File: src/rtl/lookup_pkg.sv
// Shared definitions for the trie lookup front-end: field widths, scheduler
// state encoding and a ceiling-log2 helper for tag sizing.
package lookup_pkg;

  localparam int unsigned StrideWidth  = 4;
  localparam int unsigned NexthopWidth = 8;

  typedef enum logic [1:0] {
    StIssue  = 2'd0,
    StDrain  = 2'd1,
    StUpdate = 2'd2
  } sched_state_e;

  // Ceiling log2, never below 1 so a tag always has at least one bit.
  function automatic int unsigned log2(input int unsigned n);
    int unsigned r;
    r = 1;
    for (int unsigned i = 1; i < 32; i++) begin
      if ((32'd1 << i) < n) r = i + 1;
    end
    return r;
  endfunction

endpackage

File: src/rtl/rr_arbiter.sv
// Combinational round-robin arbiter: first asserted request at or above the
// pointer, wrapping at NumReq-1 back to 0.
module rr_arbiter
  import lookup_pkg::*;
#(
  parameter int unsigned NumReq   = 4,
  parameter int unsigned IdxWidth = log2(NumReq)
) (
  input  logic [NumReq-1:0]   req_i,
  input  logic [IdxWidth-1:0] ptr_i,
  output logic [NumReq-1:0]   gnt_o,
  output logic [IdxWidth-1:0] idx_o,
  output logic                valid_o
);

  always_comb begin
    int unsigned          cand;
    logic [IdxWidth-1:0]  cand_idx;
    cand     = 0;
    cand_idx = '0;
    gnt_o    = '0;
    idx_o    = '0;
    valid_o  = 1'b0;
    for (int unsigned off = 0; off < NumReq; off++) begin
      cand     = (32'(ptr_i) + off) % NumReq;
      cand_idx = IdxWidth'(cand);
      if (!valid_o && req_i[cand_idx]) begin
        valid_o         = 1'b1;
        gnt_o[cand_idx] = 1'b1;
        idx_o           = cand_idx;
      end
    end
  end

endmodule

File: src/rtl/lookup_sched.sv
// Front-end scheduler for the trie lookup pipeline: round-robin issue under a
// credit limit, tag-routed result return, and drain/grant for RAM updates.
module lookup_sched
  import lookup_pkg::*;
#(
  parameter int unsigned NUM_REQ      = 4,
  parameter int unsigned ADDR_WIDTH   = 32,
  parameter int unsigned MAX_INFLIGHT = 8,
  parameter int unsigned TAG_WIDTH    = log2(NUM_REQ)
) (
  input  logic                          clk,
  input  logic                          rst,
  input  logic [NUM_REQ-1:0]            req_valid,
  input  logic [NUM_REQ*ADDR_WIDTH-1:0] req_addr,
  output logic [NUM_REQ-1:0]            req_ready,
  output logic                          pipe_valid,
  output logic [StrideWidth-1:0]        pipe_stride,
  output logic [ADDR_WIDTH-1:0]         pipe_key,
  output logic [TAG_WIDTH-1:0]          pipe_tag,
  input  logic                          res_valid,
  input  logic [TAG_WIDTH-1:0]          res_tag,
  input  logic [NexthopWidth-1:0]       res_nexthop,
  output logic [NUM_REQ-1:0]            rsp_valid,
  output logic [NexthopWidth-1:0]       rsp_nexthop,
  input  logic                          upd_req,
  output logic                          upd_gnt,
  output logic [3:0]                    inflight
);

  sched_state_e              state_q, state_d;
  logic [TAG_WIDTH-1:0]      rr_ptr_q, rr_ptr_d;
  logic [3:0]                inflight_q, inflight_d;
  logic                      pipe_valid_q, pipe_valid_d;
  logic [ADDR_WIDTH-1:0]     pipe_key_q, pipe_key_d;
  logic [TAG_WIDTH-1:0]      pipe_tag_q, pipe_tag_d;
  logic [NUM_REQ-1:0]        rsp_valid_q, rsp_valid_d;
  logic [NexthopWidth-1:0]   rsp_nexthop_q, rsp_nexthop_d;

  logic [NUM_REQ-1:0]        arb_gnt;
  logic [TAG_WIDTH-1:0]      arb_idx;
  logic                      arb_valid;
  logic                      can_issue;
  logic                      accept;
  logic [ADDR_WIDTH-1:0]     win_key;

  rr_arbiter #(
    .NumReq   (NUM_REQ),
    .IdxWidth (TAG_WIDTH)
  ) u_rr_arbiter (
    .req_i   (req_valid),
    .ptr_i   (rr_ptr_q),
    .gnt_o   (arb_gnt),
    .idx_o   (arb_idx),
    .valid_o (arb_valid)
  );

  // An update request blocks issue in the same cycle it appears.
  always_comb begin
    can_issue = rst && (state_q == StIssue) && !upd_req &&
                (inflight_q < 4'(MAX_INFLIGHT));
    req_ready = can_issue ? arb_gnt : '0;
    accept    = can_issue && arb_valid;
    win_key   = '0;
    for (int unsigned i = 0; i < NUM_REQ; i++) begin
      if (arb_idx == TAG_WIDTH'(i)) win_key = req_addr[i*ADDR_WIDTH +: ADDR_WIDTH];
    end
  end

  always_comb begin
    rr_ptr_d     = rr_ptr_q;
    pipe_valid_d = accept;
    pipe_key_d   = pipe_key_q;
    pipe_tag_d   = pipe_tag_q;
    if (accept) begin
      pipe_key_d = win_key;
      pipe_tag_d = arb_idx;
      rr_ptr_d   = (arb_idx == TAG_WIDTH'(NUM_REQ - 1)) ? '0 : arb_idx + 1'b1;
    end
  end

  // Credit release saturates at zero; a simultaneous accept and release cancel.
  always_comb begin
    inflight_d = inflight_q;
    if (accept && !res_valid) begin
      inflight_d = inflight_q + 4'd1;
    end else if (!accept && res_valid && (inflight_q != 4'd0)) begin
      inflight_d = inflight_q - 4'd1;
    end
  end

  // Out-of-range tags match no requester, so no response strobe fires.
  always_comb begin
    rsp_valid_d   = '0;
    rsp_nexthop_d = res_valid ? res_nexthop : rsp_nexthop_q;
    for (int unsigned i = 0; i < NUM_REQ; i++) begin
      if (res_tag == TAG_WIDTH'(i)) rsp_valid_d[i] = res_valid;
    end
  end

  always_comb begin
    state_d = state_q;
    unique case (state_q)
      StIssue:  if (upd_req) state_d = StDrain;
      StDrain:  if ((inflight_q == 4'd0) && !pipe_valid_q) state_d = StUpdate;
      StUpdate: if (!upd_req) state_d = StIssue;
      default:  state_d = StIssue;
    endcase
  end

  always_ff @(posedge clk) begin
    if (!rst) begin
      state_q       <= StIssue;
      rr_ptr_q      <= '0;
      inflight_q    <= '0;
      pipe_valid_q  <= 1'b0;
      pipe_key_q    <= '0;
      pipe_tag_q    <= '0;
      rsp_valid_q   <= '0;
      rsp_nexthop_q <= '0;
    end else begin
      state_q       <= state_d;
      rr_ptr_q      <= rr_ptr_d;
      inflight_q    <= inflight_d;
      pipe_valid_q  <= pipe_valid_d;
      pipe_key_q    <= pipe_key_d;
      pipe_tag_q    <= pipe_tag_d;
      rsp_valid_q   <= rsp_valid_d;
      rsp_nexthop_q <= rsp_nexthop_d;
    end
  end

  assign pipe_valid  = pipe_valid_q;
  assign pipe_key    = pipe_key_q;
  assign pipe_stride = pipe_key_q[ADDR_WIDTH-1 -: StrideWidth];
  assign pipe_tag    = pipe_tag_q;
  assign rsp_valid   = rsp_valid_q;
  assign rsp_nexthop = rsp_nexthop_q;
  assign upd_gnt     = (state_q == StUpdate);
  assign inflight    = inflight_q;

endmodule
File: config.mk
export PLATFORM = asap7
export DESIGN_NAME = lookup_sched
export DESIGN_NICKNAME = d
export VERILOG_FILES = /design/src/rtl/lookup_pkg.sv /design/src/rtl/rr_arbiter.sv /design/src/rtl/lookup_sched.sv
export SDC_FILE = /design/constraint.sdc
export NUM_CORES = 1
export LEC_CHECK = 0
export ABC_AREA = 1
export BUFFER_PORTS_ARGS = -buffer_cell BUFx2_ASAP7_75t_R
export CORE_MARGIN = 1
export CORE_UTILIZATION = 58
export CORNER = WC
export CTS_BUF_LIST = BUFx8_ASAP7_75t_R
export CTS_CLUSTER_SIZE = 30
export DETAILED_ROUTE_END_ITERATION = 10
export GPL_TIMING_DRIVEN = 0
export PLACE_DENSITY = 0.95
export SLEW_MARGIN = 0
export SYNTH_ARGS = -nofsm -noshare
export SYNTH_HDL_FRONTEND = slang
export SYNTH_SLANG_ARGS = --single-unit
File: constraint.sdc
# times in ps, capacitances in fF
create_clock -name clk -period 1538 [get_ports clk]
set_clock_uncertainty 15 [all_clocks]
set_input_delay 153.8 -clock clk [delete_from_list [all_inputs] [get_ports clk]]
set_output_delay 153.8 -clock clk [all_outputs]
set_load 2 [all_outputs]
File: asap7_excerpts/config.mk
# Excerpt of asap7/config.mk
# A value set with ?= is a default, which the design's own settings replace.
export DONT_USE_CELLS          = *x1p*_ASAP7* *xp*_ASAP7*
export DONT_USE_CELLS          += SDF* ICG*
export IO_PLACER_H             ?= M4
export IO_PLACER_V             ?= M5
export PLACE_DENSITY ?= 0.60
export MIN_ROUTING_LAYER       ?= M2
export MIN_CLK_ROUTING_LAYER   ?= M4
export MAX_ROUTING_LAYER       ?= M7
File: asap7_excerpts/tech.lef
# Excerpt of asap7/lef/asap7_tech_1x_201209.lef
LAYER M2
  TYPE ROUTING ;
  DIRECTION HORIZONTAL ;
  WIDTH 0.018 ;
  PITCH 0.045 0.036 ;
END M2
LAYER M3
  TYPE ROUTING ;
  DIRECTION VERTICAL ;
  PITCH 0.036 ;
  WIDTH 0.018 ;
END M3
LAYER M4
  TYPE ROUTING ;
  DIRECTION HORIZONTAL ;
  PITCH 0.048 ;
  WIDTH 0.024 ;
END M4
LAYER M5
  TYPE ROUTING ;
  DIRECTION VERTICAL ;
  PITCH 0.048 ;
  WIDTH 0.024 ;
END M5
LAYER M6
  TYPE ROUTING ;
  DIRECTION HORIZONTAL ;
  PITCH 0.064 ;
  WIDTH 0.032 ;
END M6
LAYER M7
  TYPE ROUTING ;
  DIRECTION VERTICAL ;
  PITCH 0.064 ;
  WIDTH 0.032 ;
  TYPE ROUTING ;
  DIRECTION VERTICAL ;
END M7
# Excerpt of asap7/lef/asap7sc7p5t_28_R_1x_220121a.lef
SITE asap7sc7p5t
  CLASS CORE ;
  SIZE 0.054 BY 0.270 ;
END asap7sc7p5t
File: asap7_excerpts/setRC.tcl
# Excerpt of asap7/setRC.tcl
# kohm/um and fF/um, for estimates until the routed wires are extracted.
set_layer_rc -layer M2 -resistance 4.62311E-02 -capacitance 1.84542E-01
set_layer_rc -layer M3 -resistance 3.63251E-02 -capacitance 1.53955E-01
set_layer_rc -layer M4 -resistance 2.03083E-02 -capacitance 1.89434E-01
set_layer_rc -layer M5 -resistance 1.93005E-02 -capacitance 1.71593E-01
set_layer_rc -layer M6 -resistance 1.18619E-02 -capacitance 1.76146E-01
set_layer_rc -layer M7 -resistance 1.25311E-02 -capacitance 1.47030E-01
set_wire_rc -signal -resistance 3.23151E-02 -capacitance 1.73323E-01
set_wire_rc -clock -resistance 5.13971E-02 -capacitance 1.44549E-01
File: asap7_excerpts/cells.lib
/* Parts of the Liberty data used for synthesis and timing (excerpt, values as in the source). It
   holds, for a selection of cell families, the type with the most instances after synthesis of the
   first run. Some cells of the worst setup path after layout of the first run are included. Delay
   tables are given for some arcs of that path, cut to the rows and columns near its slews and
   loads. Units and nominal conditions, the same in each file, are given once. Everything else is
   left out. */
/* asap7/lib/NLDM/asap7sc7p5t_AO_RVT_SS_nldm_211120.lib.gz */
library (asap7sc7p5t_AO_RVT_SS_nldm_211120) {
  delay_model : table_lookup;
  capacitive_load_unit (1,ff);
  leakage_power_unit : "1pW";
  time_unit : "1ps";
  voltage_unit : "1V";
  input_threshold_pct_fall : 50;
  input_threshold_pct_rise : 50;
  nom_temperature : 100;
  nom_voltage : 0.63;
  output_threshold_pct_fall : 50;
  output_threshold_pct_rise : 50;
  slew_lower_threshold_pct_fall : 10;
  slew_lower_threshold_pct_rise : 10;
  slew_upper_threshold_pct_fall : 90;
  slew_upper_threshold_pct_rise : 90;
  operating_conditions (PVT_0P63V_100C) {
    process : 1;
    temperature : 100;
    voltage : 0.63;
  }
  lu_table_template (delay_template_7x7_x1) {
    variable_1 : input_net_transition;
    variable_2 : total_output_net_capacitance;
  }
  cell (AOI21x1_ASAP7_75t_R) {
    area : 0.11664;
    leakage_power () {
      value : 1808.77;
    }
    pin (Y) {
      direction : output;
      function : "(!A1 * !B) + (!A2 * !B)";
      max_capacitance : 23.04;
      timing () {
        related_pin : "A1";
        timing_sense : negative_unate;
        timing_type : combinational;
        cell_fall (delay_template_7x7_x1) {
          index_1 ("40, 80");
          index_2 ("1.44, 2.88, 5.76");
          values ( \
            "25.3524, 32.6028, 45.2972", \
            "33.7085, 43.4918, 59.0219" \
          );
        }
      }
    }
    pin (A1) {
      direction : input;
      capacitance : 1.02945;
    }
    pin (A2) {
      direction : input;
      capacitance : 0.885352;
    }
    pin (B) {
      direction : input;
      capacitance : 1.06635;
    }
  }
}
/* asap7/lib/NLDM/asap7sc7p5t_INVBUF_RVT_SS_nldm_220122.lib.gz */
library (asap7sc7p5t_INVBUF_RVT_SS_nldm_211120) {
  lu_table_template (delay_template_7x7_x1) {
    variable_1 : input_net_transition;
    variable_2 : total_output_net_capacitance;
  }
  cell (BUFx6f_ASAP7_75t_R) {
    area : 0.1458;
    pin (Y) {
      direction : output;
      function : "A";
      max_capacitance : 184.32;
      timing () {
        related_pin : "A";
        timing_sense : positive_unate;
        timing_type : combinational;
        cell_rise (delay_template_7x7_x1) {
          index_1 ("10, 20, 40");
          index_2 ("2.88, 5.76, 11.52");
          values ( \
            "22.4354, 26.2877, 32.9521", \
            "26.0903, 29.8465, 36.5101", \
            "32.6793, 36.4116, 43.1712" \
          );
        }
      }
    }
    pin (A) {
      direction : input;
      capacitance : 1.11924;
    }
  }
  cell (INVx1_ASAP7_75t_R) {
    area : 0.04374;
    leakage_power () {
      value : 707.158;
    }
    pin (Y) {
      direction : output;
      function : "!A";
      max_capacitance : 46.08;
    }
    pin (A) {
      direction : input;
      capacitance : 0.578766;
    }
  }
}
/* asap7/lib/NLDM/asap7sc7p5t_OA_RVT_SS_nldm_211120.lib.gz */
library (asap7sc7p5t_OA_RVT_SS_nldm_211120) {
  cell (OA21x2_ASAP7_75t_R) {
    area : 0.10206;
    leakage_power () {
      value : 2495.68;
    }
    pin (Y) {
      direction : output;
      function : "(A1 * B) + (A2 * B)";
      max_capacitance : 92.16;
    }
    pin (A1) {
      direction : input;
      capacitance : 0.513005;
    }
    pin (A2) {
      direction : input;
      capacitance : 0.542924;
    }
    pin (B) {
      direction : input;
      capacitance : 0.531608;
    }
  }
}
/* asap7/lib/NLDM/asap7sc7p5t_SEQ_RVT_SS_nldm_220123.lib */
library (asap7sc7p5t_SEQ_RVT_SS_nldm_220123) {
  lu_table_template (delay_template_7x7) {
    variable_1 : input_net_transition;
    variable_2 : total_output_net_capacitance;
  }
  cell (DFFHQNx1_ASAP7_75t_R) {
    area : 0.2916;
    leakage_power () {
      value : 3148.24;
    }
    pin (QN) {
      direction : output;
      function : "IQN";
      max_capacitance : 46.08;
      timing () {
        related_pin : "CLK";
        timing_sense : non_unate;
        timing_type : rising_edge;
        cell_rise (delay_template_7x7) {
          index_1 ("20, 40");
          index_2 ("0.72, 1.44");
          values ( \
            "74.3807, 82.0118", \
            "81.1795, 88.81" \
          );
        }
      }
    }
    pin (CLK) {
      direction : input;
      capacitance : 0.446638;
    }
    pin (D) {
      direction : input;
      capacitance : 0.524726;
    }
    ff (IQN,IQNN) {
      clocked_on : "CLK";
      next_state : "!D";
    }
  }
}
/* asap7/lib/NLDM/asap7sc7p5t_SIMPLE_RVT_SS_nldm_211120.lib.gz */
library (asap7sc7p5t_SIMPLE_RVT_SS_nldm_211120) {
  lu_table_template (delay_template_7x7_x1) {
    variable_1 : input_net_transition;
    variable_2 : total_output_net_capacitance;
  }
  cell (NAND2x1_ASAP7_75t_R) {
    area : 0.08748;
    pin (Y) {
      direction : output;
      function : "(!A) + (!B)";
      max_capacitance : 46.08;
      timing () {
        related_pin : "B";
        timing_sense : negative_unate;
        timing_type : combinational;
        cell_rise (delay_template_7x7_x1) {
          index_1 ("20, 40, 80");
          index_2 ("1.44, 2.88");
          values ( \
            "22.3197, 31.8669", \
            "29.3877, 39.2225", \
            "39.3122, 52.6255" \
          );
        }
      }
    }
    pin (A) {
      direction : input;
      capacitance : 0.924899;
    }
    pin (B) {
      direction : input;
      capacitance : 0.924444;
    }
  }
  cell (NOR2x1_ASAP7_75t_R) {
    area : 0.08748;
    pin (Y) {
      direction : output;
      function : "(!A * !B)";
      max_capacitance : 46.08;
      timing () {
        related_pin : "B";
        timing_sense : negative_unate;
        timing_type : combinational;
        cell_fall (delay_template_7x7_x1) {
          index_1 ("10, 20, 40, 80, 160");
          index_2 ("0.72, 1.44, 2.88, 5.76");
          values ( \
            "11.8605, 15.5936, 22.746, 36.7519", \
            "15.4593, 19.281, 26.4083, 40.5106", \
            "20.5977, 25.8017, 33.9297, 48.0459", \
            "27.8939, 35.2207, 46.3748, 63.4005", \
            "38.4387, 48.4326, 64.1508, 87.6635" \
          );
        }
      }
    }
    pin (A) {
      direction : input;
      capacitance : 0.940205;
    }
    pin (B) {
      direction : input;
      capacitance : 0.955654;
    }
  }
  cell (NOR3x1_ASAP7_75t_R) {
    area : 0.16038;
    leakage_power () {
      value : 1710.42;
    }
    pin (Y) {
      direction : output;
      function : "(!A * !B * !C)";
      max_capacitance : 46.08;
    }
    pin (A) {
      direction : input;
      capacitance : 1.23665;
    }
    pin (B) {
      direction : input;
      capacitance : 1.19875;
    }
    pin (C) {
      direction : input;
      capacitance : 1.15363;
    }
  }
}
# Yosys cells after proc, flatten, opt, wreduce, memory -nomap -nowiden
# Cells that the tools add are included.
dict set report word_totals {
  input_bits 146
  elab_cells 113
  output_inout_bits 60
  register_bits 55
}
dict set report op_classes {
  eq_ne 11
  order_cmp 9
  n_mux 40
  addsub 6
  bitwise_logic 3
  reduce_logical 33
}
# op n
set ops {}
lappend ops {{2-to-1 mux 32 bit} 4}
lappend ops {{2-to-1 mux 4 bit} 7}
lappend ops {{2-to-1 mux 2 bit} 8}
lappend ops {{logical AND 1 bit} 15}
lappend ops {{< comparator 2 x 3 -> 1 bit (second input constant)} 4}
lappend ops {{2-to-1 mux 1 bit} 12}
lappend ops {{bitwise OR 4 bit} 3}
lappend ops {{equality test 2 bit (second input constant)} 5}
lappend ops {{binary-select mux 1 bit (select 2 bit)} 4}
lappend ops {{demux 1 bit (select 2 bit)} 4}
lappend ops {{>= comparator 2 x 1 -> 1 bit (second input constant)} 4}
lappend ops {{AND reduction 2 bit} 4}
lappend ops {{zero test 1 bit} 7}
lappend ops {{equality test 2 x 1 -> 1 bit (second input constant)} 3}
lappend ops {{zero test 2 bit} 3}
lappend ops {{!= test 2 bit (second input constant)} 3}
lappend ops {{one-hot mux 2 bit (3 select lines)} 1}
lappend ops {{adder 2 x 1 -> 2 bit (second input constant)} 2}
lappend ops {{adder 2 bit (second input constant)} 2}
lappend ops {{adder 4 x 1 -> 4 bit (second input constant)} 1}
lappend ops {{zero test 4 bit} 1}
lappend ops {{< comparator 4 bit (second input constant)} 1}
lappend ops {{nonzero test 4 bit} 1}
lappend ops {{subtractor 4 x 1 -> 4 bit (second input constant)} 1}
lappend ops {{other kinds (2)} 2}

# Longest topological paths before layout
# Gate-level depths: netlist of the first run.
dict set report logic_depth {
  word_depth 18
  depth_mapped 14
  ltp_nobuf 13
}

# By module
# A second synthesis of the first run with hierarchy kept.
dict set report unflattened {
  hier_cells 496
  hier_area_um2 58.699
}
# module seq_area_each_um2 n_inst area_each_um2 cells_per_inst
set modules_own_cells {}
lappend modules_own_cells {lookup_sched 16.038 1 49.922 420}
lappend modules_own_cells {rr_arbiter 0.000 1 8.777 76}

# Worst setup path after synthesis of the first run
# No wires, ideal clock.
dict set report synth_timing {
  path_type {in2out}
  start {input port req_valid[2]}
  end {output port req_ready[3]}
  stages 9
  slack_ps 904.6
  n_path_buf 1
  t_arrival_ps 464.6
  required_time_ps 1369.2
  cell_sequence {NOR2x1 > NOR2x1 > NAND2x1 > NAND2x1 > NAND2x1 > AOI21x1 > BUFx4f > NAND2x1 > NOR2x1}
}
dict set report synth_between {
  elab_chain_len 13
  elab_cells_between_ends 25
  cone_classes {16 x mux; 3 x bitwise; 6 x reduce/logical}
}
# item line
set synth_rtl {}
lappend synth_rtl {{start, declared} lookup_sched.sv:13} ;# input logic [NUM_REQ-1:0] req_valid,
lappend synth_rtl {{binary-select mux 1 bit (select 2 bit)} rr_arbiter.sv:27} ;# if (!valid_o && req_i[cand_idx]) begin
lappend synth_rtl {{2-to-1 mux 1 bit (not written as such)} rr_arbiter.sv:27}
lappend synth_rtl {{2-to-1 mux 1 bit} rr_arbiter.sv:27}
lappend synth_rtl {{zero test 1 bit} rr_arbiter.sv:27}
lappend synth_rtl {{logical AND 1 bit} rr_arbiter.sv:27}
lappend synth_rtl {{2-to-1 mux 1 bit} rr_arbiter.sv:27}
lappend synth_rtl {{zero test 1 bit} rr_arbiter.sv:27}
lappend synth_rtl {{logical AND 1 bit} rr_arbiter.sv:27}
lappend synth_rtl {{2-to-1 mux 1 bit} rr_arbiter.sv:27}
lappend synth_rtl {{zero test 1 bit} rr_arbiter.sv:27}
lappend synth_rtl {{logical AND 1 bit} rr_arbiter.sv:27}
lappend synth_rtl {{2-to-1 mux 4 bit (*)} rr_arbiter.sv:27}
lappend synth_rtl {{2-to-1 mux 4 bit (*)} lookup_sched.sv:61} ;# req_ready = can_issue ? arb_gnt : '0;
lappend synth_rtl {{end, declared} lookup_sched.sv:15} ;# output logic [NUM_REQ-1:0] req_ready,
# Mark *: on every way between the ends. The rest lies on a longest branch, timed or not. The select of a mux whose other input is x is not followed.

# Worst setup path after layout of the first run
dict set report layout_timing {
  start {register rr_ptr_q[0]}
  end {output port req_ready[3]}
}
dict set report layout_between {
  elab_chain_len 13
  elab_cells_between_ends 48
  cone_classes {3 x add/sub; 8 x order compare; 24 x mux; 3 x bitwise; 10 x reduce/logical}
}
# item line
set layout_rtl {}
lappend layout_rtl {{start, declared} lookup_sched.sv:31} ;# logic [TAG_WIDTH-1:0] rr_ptr_q, rr_ptr_d;
lappend layout_rtl {{start signal, assigned} lookup_sched.sv:122} ;# rr_ptr_q <= rr_ptr_d;
lappend layout_rtl {{branches (longest 11 deep; another with < comparator 2 x 3 -> 1 bit)} n/a}
lappend layout_rtl {{2-to-1 mux 4 bit (*)} rr_arbiter.sv:27}
lappend layout_rtl {{2-to-1 mux 4 bit (*)} lookup_sched.sv:61}
# Mark *: on every way between the ends. The select of a mux whose other input is x is not followed.

# Cells and area after synthesis of the first run, for the excerpt's cell types
# cell n area_um2
set synth_cells_by_type {}
lappend synth_cells_by_type {INVx1 186 8.136}
lappend synth_cells_by_type {NOR3x1 100 16.038}
lappend synth_cells_by_type {AOI21x1 59 6.882}
lappend synth_cells_by_type {DFFHQNx1 55 16.038}
lappend synth_cells_by_type {OA21x2 41 4.184}
lappend synth_cells_by_type {NOR2x1 31 2.712}
lappend synth_cells_by_type {NAND2x1 22 1.925}
lappend synth_cells_by_type {BUFx6f 3 0.437}
lappend synth_cells_by_type {{types not in the excerpt (22)} 141 19.960}
lappend synth_cells_by_type {{all cells} 638 76.312}

# Cell delays on the worst setup path of the routed design of the first run
# Extracted parasitics: loads include the wires, and delays are computed at the effective capacitance, not at the whole load.
dict set report layout_launch {
  path_type {reg2out}
  launch_clk_at_ps 71.9
}
# cell pins edges input_wire_delay_ps input_slew_ps load_fF cell_delay_ps
set layout_arcs {}
lappend layout_arcs {DFFHQNx1 CLK->QN rise->rise 0.0 31.0 1.34 84.6}
lappend layout_arcs {BUFx6f A->Y rise->rise 0.1 37.1 11.01 41.0}
lappend layout_arcs {INVx6 A->Y rise->fall 0.7 34.0 8.17 20.0}
lappend layout_arcs {NOR2x1 B->Y fall->rise 0.9 23.5 1.94 25.5}
lappend layout_arcs {NOR2x1 B->Y rise->fall 0.2 36.5 3.06 33.4}
lappend layout_arcs {NAND2x1 B->Y fall->rise 0.3 42.3 1.94 33.4}
lappend layout_arcs {NAND2x1 B->Y rise->fall 0.1 40.0 2.91 30.6}
lappend layout_arcs {NAND2x1 A->Y fall->rise 0.2 36.9 2.39 37.5}
lappend layout_arcs {AOI21x1 A1->Y rise->fall 0.4 47.8 2.72 33.7}
lappend layout_arcs {BUFx4f A->Y fall->fall 0.4 39.9 12.97 51.9}
lappend layout_arcs {NAND2x1 A->Y fall->rise 0.4 41.5 8.47 77.8}
lappend layout_arcs {NOR2x1 B->Y rise->fall 0.9 136.7 0.59 33.7}
lappend layout_arcs {BUFx2 A->Y fall->fall 0.0 33.9 2.42 40.9}
dict set report layout_capture {
  t_arrival_ps 620.8
  required_time_ps 1369.2
  slack_ps 748.4
}

==> run metrics, run 1 <==
status finished clean; dpl ws 790 ps; CTS Sinks 55; Slew headroom 0.562; WP buf/inv 4; DRT Pass-1 Iters 3; Power Density 2630 mW/mm^2; Critical Path Slowest Stage Cell DFFHQNx1; worst path required time 1369 ps; post-synthesis cell count 638; DPL Wire Length 1520 microns; family with the most delay on the worst path simple AND/OR/NAND/NOR gates; global-route wire length before repair 2870 microns; Mapped Nets 785; Synth Flop Type DFFHQNx1; clock root cell BUFx8; CTS Hold Bufs 0; H-Tree Level Count 2; period utilization 0.513; area grow syn2layout 24.6%; ys async rst share 0; synth top area cells DFFHQNx1, NOR3x1, NOR3x2; Pins Over Slew Limit 0; final core utilization 0.736; CTS tree done; ANT cells 0; DRC Markers 0; wire length on M2 607 microns; fin cells 934; CP Class register to output port; Slew @ Worst Pin 140 ps; Synth area leader DFFHQNx1; post-route ant nets 0; share of cells above drive strength 1 0.391; post-CTS sizing 0; worst min path class register to register; worst path cell trace BUFx6f, INVx6, NOR2x1, NOR2x1, NAND2x1, NAND2x1, NAND2x1, AOI21x1, BUFx4f, NAND2x1, NOR2x1, BUFx2; num rows 42; critical path startpoint category register; synthesized area per cell 0.120 sq um; largest net degree at the start of global routing 20; clock latency on the worst-skew pair 72 ps; cts bufs inserted 5; maximum VDD drop 1.04 mV; CP Max Fanout 10; DR WL M3 873 microns; vias in the first global route 6078; CP peak stage delay 85 ps; sequential area share after synthesis 0.210; Starting Density 0.591; number of DRC markers after the initial detailed-route iteration 60; Fin Setup TNS 0 ps; post-CTS setup buffers 0; CTS max path bufs 2; YS warnings 1; max cap viols 0; share of the synthesized area in the top cell type 0.210; GRT Residual Overflow 0; die area 181 sq um; Vias/cell 6.45; count leader, synth INVx1; Fmax 1270 MHz; final WL 1870 microns; I/O Pins 206; P_leak 1100 nW; Yosys reg bits 55; Setup Viol. Count Final 0; synth unique cells 30; fin nets 996; min Tclk post-route 790 ps; most used cell, CP NAND2x1; Die Ht 13.5 microns; # placed instances 926; total core area 129 sq um; kind of end point of the critical path output port; mapped cell area 76.3 sq um; final-report hold violation count 0; critical path arrival 621 ps; Vias 6027; GPL Wtd Cong 0.574; Port Buf Inserts 204; M4 wire len 216 microns; WL per Instance 2.00 microns; Tot GR Track Use 0.126; final setup margin 748 ps; RSZ-0062 raised after global routing false; CTS clock-pin slew for the worst setup and hold paths 31 ps; top cells by count, synth INVx1, NOR3x1, AOI21x1; Die Wd 13.5 microns
metrics by stage:
stage | power (mW) | area [sq um] | hold WS [ps]
CTS | 0.250 | 95.0 | 84.0
finish | 0.250 | 95.0 | 83.7
floorplan | 0.198 | 76.3 | 80.2
global placement | 0.226 | 93.6 | 82.3
detailed placement | 0.228 | 93.6 | 82.9
global route | 0.258 | 95.0 | 87.2
flip-flops by register name, summed over array words and instances (netlist names):
register / flops
inflight: 4
pipe_key: 32
pipe_tag: 2
pipe_valid: 1
rr_ptr_q: 2
rsp_nexthop: 8
rsp_valid: 4
state_q: 2
path summary, 6_finish.rpt:
check,from,endpoint,slack [ps],cells after the start
max,rr_ptr_q[0]$_SDFFE_PN0P_,req_ready[3],748,12
min,pipe_key[9]$_SDFFE_PN0P_,pipe_key[9]$_SDFFE_PN0P_,84,2
max reg2reg,rr_ptr_q[0]$_SDFFE_PN0P_,inflight[2]$_SDFFE_PN0P_,898,14
min reg2reg,pipe_key[9]$_SDFFE_PN0P_,pipe_key[9]$_SDFFE_PN0P_,84,2
power by group:
| group | internal (mW) | switching [mW] | leakage, nW |
|---|---|---|---|
| clock network | 0.00988 | 0.0127 | 22.3 |
| registers | 0.0444 | 0.00402 | 149 |
| logic | 0.0686 | 0.109 | 927 |
| total | 0.123 | 0.126 | 1100 |
metal layers:
| layer | track usage | share of wire | up-vias |
|---|---|---|---|
| M5 | 0.0672 | 0.092 | 2 |
| M1 | - | - | 2380 |
| M2 | 0.251 | 0.32 | 3069 |
| M7 | 0 | 0 | - |
| M4 | 0.0461 | 0.12 | 166 |
| M6 | 0 | 0 | 0 |
| M3 | 0.254 | 0.47 | 410 |
logic make-up after synthesis:
kind of cell | synth area share
buffers and inverters | 0.174
XOR/XNOR | 0.00420
adder cells (fa/ha/maj) | 0.00267
AND/OR/NAND/NOR | 0.398
AO/OA/AOI/OAI | 0.211
flip-flops | 0.210
layout by cell type (no fill, tap or decap), types with 2 or more instances in the layout:
master,instances
AND2x2,3
AND3x1,4
AND4x1,5
AO21x1,39
AOI21x1,59
BUFx12,2
BUFx12f,5
BUFx2,222
BUFx3,10
BUFx4f,3
BUFx5,2
BUFx6f,3
BUFx8,5
DFFHQNx1,55
INVx1,186
INVx6,2
NAND2x1,22
NOR2x1,31
NOR3x1,100
NOR3x2,28
OA21x2,41
OAI21x1,12
worst register-to-register path: cells and delay by family, from the launching register on:
| family | cells | stage delay, ps |
|---|---|---|
| simple gates | 6 | 199 |
| compound gates | 4 | 150 |
| buf+inv | 3 | 99 |
| flops | 1 | 85 |
| fa+ha+maj | 1 | 72 |
cell type report:
type | instances | area [sq um]
plain buffers | 43 | 4.99
clock buffers | 5 | 0.875
clock inverters | 3 | 0.539
fillers | 607 | 34.2
inverters | 188 | 8.31
multi-input cells | 352 | 47.0
flip-flops and latches | 55 | 16.0
well taps | 84 | 2.45
repair buffers | 204 | 14.9
(Power assumes the default switching activity.)
==> run 2, diff against run 1 <==
--- a/config.mk
+++ b/config.mk
@@ -8,13 +8,13 @@
 export ABC_AREA = 1
 export BUFFER_PORTS_ARGS = -buffer_cell BUFx2_ASAP7_75t_R
 export CORE_MARGIN = 1
-export CORE_UTILIZATION = 58
+export CORE_UTILIZATION = 48
 export CORNER = WC
 export CTS_BUF_LIST = BUFx8_ASAP7_75t_R
 export CTS_CLUSTER_SIZE = 30
 export DETAILED_ROUTE_END_ITERATION = 10
 export GPL_TIMING_DRIVEN = 0
-export PLACE_DENSITY = 0.95
+export PLACE_DENSITY = 0.91
 export SLEW_MARGIN = 0
 export SYNTH_ARGS = -nofsm -noshare
 export SYNTH_HDL_FRONTEND = slang
==> constraint.sdc (replaced) <==
# times in ps, capacitances in fF
create_clock -name clk -period 710 [get_ports clk]
set_clock_uncertainty 15 [all_clocks]
set_input_delay 71 -clock clk [delete_from_list [all_inputs] [get_ports clk]]
set_output_delay 71 -clock clk [all_outputs]
set_load 2 [all_outputs]
==> run metrics, run 2 (synthesized netlist as in run 1, its figures left out) <==
worst r2r src rr_ptr_q[0]$_SDFFE_PN0P_; GRT Residual Overflow 0 (unchanged); Die Wd 14.6 microns (+8.4%); largest net degree at the start of global routing 20 (unchanged); CP Max Fanout 10 (unchanged); commonest non-fill, non-tap cell in the layout BUFx2; final-report hold violation count 0 (unchanged); fin nets 996 (unchanged); I/O Pins 206 (unchanged); vias in the first global route 5988 (-1.5%); multi-input logic area 47.0 sq um (+0.12%); worst path required time 624 ps (-745 ps); Vias/cell 6.22 (-3.6%); maximum VDD drop 2.14 mV (+110%); # placed instances 934 (+0.86%); global-route wire length before repair 2910 microns (+1.4%); kind of end point of the critical path output port; total power draw 542 uW (+120%); GPL Wtd Cong 0.573 (-0.14%); total core area 156 sq um (+21%); post-route ant nets 0 (unchanged); RSZ-0062 raised after global routing false; Vias 5858 (-2.8%); clock root cell BUFx8; period utilization 0.946; DRC Markers 0 (unchanged); worst min path class input port to register; P_leak 1100 nW (about the same); critical path startpoint category register; CTS Sinks 55 (unchanged); CTS max path bufs 2 (unchanged); commonest non-fill, non-tap cells in the layout BUFx2, INVx1, NOR3x1, AOI21x1, DFFHQNx1; min Tclk post-route 672 ps; Hold WS 8.84 ps (-74.9 ps); CTS clock-pin slew for the worst setup and hold paths 33 ps (+2 ps); Slew @ Worst Pin 142 ps (+2.38 ps); final setup margin 38.0 ps (-710 ps); Starting Density 0.488 (-0.102); post-CTS setup buffers 0 (unchanged); DRT Pass-1 Iters 4 (+1); CP Class register to output port; Port Buf Inserts 204 (unchanged); CTS tree done; ANT cells 0 (unchanged); H-Tree Level Count 2 (unchanged); Pins Over Slew Limit 0 (unchanged); final WL 1920 microns (+2.9%); WL per Instance 2.04 microns (+2.0%); Power Density 5690 mW/mm^2 (+120%); critical path arrival 586 ps (-35 ps); max reg flops 32 (unchanged); num rows 46 (+9.5%); dpl ws 72.0 ps (-718 ps); Die Ht 14.6 microns (+8.4%); area grow syn2layout 25.0%; clock latency on the worst-skew pair 74 ps (+2 ps); HP Start res_tag[1]; die area 213 sq um (+18%); Fin Setup TNS 0 ps (unchanged); placed cell area 93.9 sq um (+0.25%); worst setup path start rr_ptr_q[0]$_SDFFE_PN0P_; Setup Viol. Count Final 0 (unchanged); fin cells 942 (+0.86%); post-route cell area 95.4 sq um (+0.32%); Tot GR Track Use 0.110 (-0.0160); CTS Hold Bufs 0 (unchanged); number of DRC markers after the initial detailed-route iteration 57 (-5.0%); Slew headroom 0.555 (-0.00744); cts bufs inserted 5 (unchanged); DPL Wire Length 1550 microns (+1.9%); # fillers 842 (+39%); max cap viols 0 (unchanged); status finished clean; Fmax 1490 MHz; final core utilization 0.610 (-0.125); FF/Latch Area 16.0 sq um (unchanged); share of cells above drive strength 1 0.392 (+0.00118)
-- run 2: final timing paths --
path / to / slack [ps] / depth (start not counted)
max: req_ready[3] / 38 / 12
min reg2reg: pipe_key[5]$_SDFFE_PN0P_ / 83 / 2
max reg2reg: inflight[2]$_SDFFE_PN0P_ / 66 / 14
min: rsp_valid[3]$_SDFF_PN0_ / 9 / 2
-- run 2: final cells by class --
class | instances | share of cell area
well taps | 92 | 0.0281
multi-input cells | 352 | 0.493
clock buffers | 5 | 0.00917
repair buffers | 204 | 0.156
plain buffers | 43 | 0.0523
inverters | 188 | 0.0872
flip-flops and latches | 55 | 0.168
clock inverters | 3 | 0.00581
-- run 2: where the power goes --
group | switching (mW) | internal, mW | total [mW]
sequential | 0.00855 | 0.0961 | 0.105
clock | 0.0280 | 0.0215 | 0.0496
combinational | 0.238 | 0.149 | 0.388
-- run 2: routing by layer --
metal  vias to the layer above  wire, microns  share of wire  global-route usage
M7                           -              0              0                   0
M6                           0              0              0                   0
M5                           2            149          0.077              0.0483
M4                         138            241           0.13              0.0520
M3                         390            880           0.46               0.217
M2                        2945            650           0.34               0.221
M1                        2383              -              -                   -
-- run 2: what timing repair did --
action,in CTS,in global routing
setup endpoints to repair,1,0
hold endpoints to repair,0,0
resized for setup,1,0
-- run 2: critical path, stage by stage (launching register included) --
cell	delay (ps)
DFFHQNx1	83
BUFx6f	40
INVx6	21
NOR2x1	26
NOR2x1	35
NAND2x1	35
NAND2x1	31
NAND2x1	37
AOI21x1	32
BUFx4f	51
NAND2x2	54
NOR2x1	26
BUFx2	37
==> run 3, diff against run 2 <==
--- a/config.mk
+++ b/config.mk
@@ -8,14 +8,16 @@
 export ABC_AREA = 1
 export BUFFER_PORTS_ARGS = -buffer_cell BUFx2_ASAP7_75t_R
 export CORE_MARGIN = 1
-export CORE_UTILIZATION = 48
+export CORE_UTILIZATION = 46
 export CORNER = WC
 export CTS_BUF_LIST = BUFx8_ASAP7_75t_R
 export CTS_CLUSTER_SIZE = 30
 export DETAILED_ROUTE_END_ITERATION = 10
 export GPL_TIMING_DRIVEN = 0
-export PLACE_DENSITY = 0.91
+export PLACE_DENSITY = 0.92
 export SLEW_MARGIN = 0
 export SYNTH_ARGS = -nofsm -noshare
 export SYNTH_HDL_FRONTEND = slang
+export SYNTH_HIERARCHICAL = 1
+export SYNTH_MINIMUM_KEEP_SIZE = 0
 export SYNTH_SLANG_ARGS = --single-unit
==> run metrics, run 3 <==
GPL Wtd Cong 0.566 (-1.3%); share of the synthesized area in the top cell type 0.273 (+0.0631); worst setup path start rr_ptr_q[1]$_SDFFE_PN0P_; number of DRC markers after the initial detailed-route iteration 135 (+140%); Die Ht 13.3 microns (-9.0%); CP Class register to register; CTS tree done; worst r2r dst pipe_key[18]$_SDFFE_PN0P_; global-route wire length before repair 2480 microns (-15%); M4 wire len 183 microns (-24%); max reg flops 32 (unchanged); critical path startpoint category register; Tot GR Track Use 0.107 (-0.00291); multi-input logic area 35.6 sq um (-24%); Slew headroom 0.602 (+0.0468); Hold EP rsp_valid[3]$_SDFF_PN0_; vias in the first global route 5162 (-14%); GRT Residual Overflow 0 (unchanged); count leader, synth OA21x2; Hold WS 14.7 ps (+5.84 ps); CTS max path bufs 2 (unchanged); min Tclk post-route 684 ps (+12.4 ps); Setup Viol. Count Final 0 (unchanged); Pins Over Slew Limit 0 (unchanged); status finished clean; final WL 1590 microns (-17%); Fmax 1460 MHz (-1.8%); worst min path class input port to register; kind of end point of the critical path register; FF/Latch Area 16.0 sq um (unchanged); HP Start res_tag[1]; DRT Pass-1 Iters 4 (unchanged); Mapped Nets 643 (-18%); final-report hold violation count 0 (unchanged); FF-to-FF path depth 14 (unchanged); P_leak 998 nW (-9.2%); I/O Pins 206 (unchanged); Starting Density 0.472 (-0.0162); ANT cells 0 (unchanged); post-route ant nets 0 (unchanged); post-synthesis cell count 496 (-22%); share of cells above drive strength 1 0.570 (+0.178); num rows 41 (-11%); DR WL M3 730 microns (-17%); critical path arrival 722 ps (+136 ps); total core area 124 sq um (-20%); fin nets 858 (-14%); Yosys reg bits 55 (unchanged); clock latency on the worst-skew pair 72 ps (-2 ps); Synth area leader DFFHQNx1; die area 177 sq um (-17%); YS warnings 33 (+32); synth unique cells 36 (+20%); Power Density 4630 mW/mm^2 (-19%); Port Buf Inserts 204 (unchanged); max cap viols 0 (unchanged); # fillers 676 (-20%); largest net degree at the start of global routing 18 (-10%); commonest non-fill, non-tap cells in the layout BUFx2, OA21x2, INVx1, DFFHQNx1, AO21x1; area grow syn2layout 31.8%; wire length on M2 552 microns (-15%); CTS clock-pin slew for the worst setup and hold paths 31 ps (-2 ps); final core utilization 0.622 (+0.0121); WL per Instance 2.00 microns (-2.0%); synth top area cells DFFHQNx1, OA21x2, AO21x1; Vias 5177 (-12%); Synth Flop Type DFFHQNx1; cts bufs inserted 5 (unchanged); RSZ-0062 raised after global routing false; synthesized area per cell 0.118 sq um (-1.1%); hold path depth 2 (unchanged); post-CTS sizing 0 (-1); top cells by count, synth OA21x2, INVx1, DFFHQNx1; commonest non-fill, non-tap cell in the layout BUFx2; CP Max Fanout 10 (unchanged); period utilization 0.964 (+0.0175); Vias/cell 6.52 (+4.8%); R2R setup slack 26 ps (-41 ps); worst r2r src rr_ptr_q[1]$_SDFFE_PN0P_; H-Tree Level Count 2 (unchanged); mapped cell area 58.7 sq um (-23%); DPL Wire Length 1340 microns (-13%); worst path required time 748 ps (+124 ps); Fin Setup TNS 0 ps (unchanged); DRC Markers 0 (unchanged); sequential area share after synthesis 0.273 (+0.0631); maximum VDD drop 2.80 mV (+31%); ys async rst share 0 (unchanged); Die Wd 13.3 microns (-9.0%); Slew @ Worst Pin 127 ps (-15.0 ps); clock root cell BUFx8; CTS Sinks 55 (unchanged)
run 3: cell types whose count changed in the layout (fill, tap and decap cells not counted), moves of 7 or more:
cell,previous run,this run
INVx1,186,67
NOR3x1,100,1
OA21x2,41,93
AOI21x1,59,15
AND2x2,3,34
NOR3x2,28,1
AO22x1,0,23
NAND3x1,1,14
NOR2x1,31,18
NAND2x1,21,33
BUFx2,222,231
AND3x1,4,12
AOI22x1,0,7
NOR2x2,0,7
run 3: stage by stage:
step	total power, mW	instance area, sq um	cells	setup slack [ps]
5_1_grt	0.372	77.4	794	1.08
2_1_floorplan	0.271	58.7	496	45.7
4_1_cts	0.358	77.1	790	4.07
6_report	0.358	77.4	794	25.6
3_5_place_dp	0.314	76.0	782	6.28
3_3_place_gp	0.311	76.0	782	19.6
run 3: where the power goes:
part           leakage [nW]  internal [mW]  switching, mW  total [mW]
clock network          20.0         0.0204         0.0247      0.0451
registers               149         0.0888        0.00532      0.0942
logic                   828          0.108          0.110       0.219
run 3: timing repair:
item                                    4_1_cts  5_1_grt
setup buffers                                 0        4
hold endpoints to repair                      0        0
hold buffers                                  0        0
endpoints found under the setup margin        0        3
run 3: critical path, stage by stage (launching register included):
cell and delay [ps]:
DFFHQNx1 86, INVx1 21, BUFx6f 33, INVx1 53
OAI21x1 44, OAI21x1 37, INVx2 47, NAND3x1 47
NAND2x2 18, BUFx3 38, AND2x2 48, INVx1 36
BUFx2 61, OA21x2 44, OA21x2 31
run 3: cell families (layout without fill, tap and decap cells):
group / after synthesis / in the layout / synth area share
buffers and inverters: 109 / 325 / 0.121
AOI/OAI and AO/OA: 195 / 195 / 0.359
and+or+nand+nor: 134 / 134 / 0.238
DFF: 55 / 55 / 0.273
adders and majority gates: 1 / 1 / 0.00348
xor gates and xnor gates: 2 / 2 / 0.00546
run 3: worst max-delay path by stage:
stage,end,slack [ps]
2_1_floorplan,inflight[2]$_SDFFE_PN0P_,46
3_3_place_gp,inflight[2]$_SDFFE_PN0P_,20
3_5_place_dp,inflight[2]$_SDFFE_PN0P_,6
4_1_cts,inflight[2]$_SDFFE_PN0P_,4
5_1_grt,pipe_key[29]$_SDFFE_PN0P_,1
6_report,pipe_key[18]$_SDFFE_PN0P_,26
run 3: area by class of cell:
type | instances | area share
clock buffer | 5 | 0.0113
tap | 82 | 0.0309
buffer | 36 | 0.0475
clock inverter | 3 | 0.00301
inverter | 73 | 0.0441
timing repair buffer | 208 | 0.196
multi-input combinational | 332 | 0.460
sequential | 55 | 0.207
run 3: metal layers:
metal,vias up,global-route usage,share of wire
M1,2077,-,-
M2,2630,0.223,0.35
M3,362,0.218,0.46
M4,108,0.0392,0.12
M5,0,0.0448,0.077
M6,0,0,0
M7,-,0,0
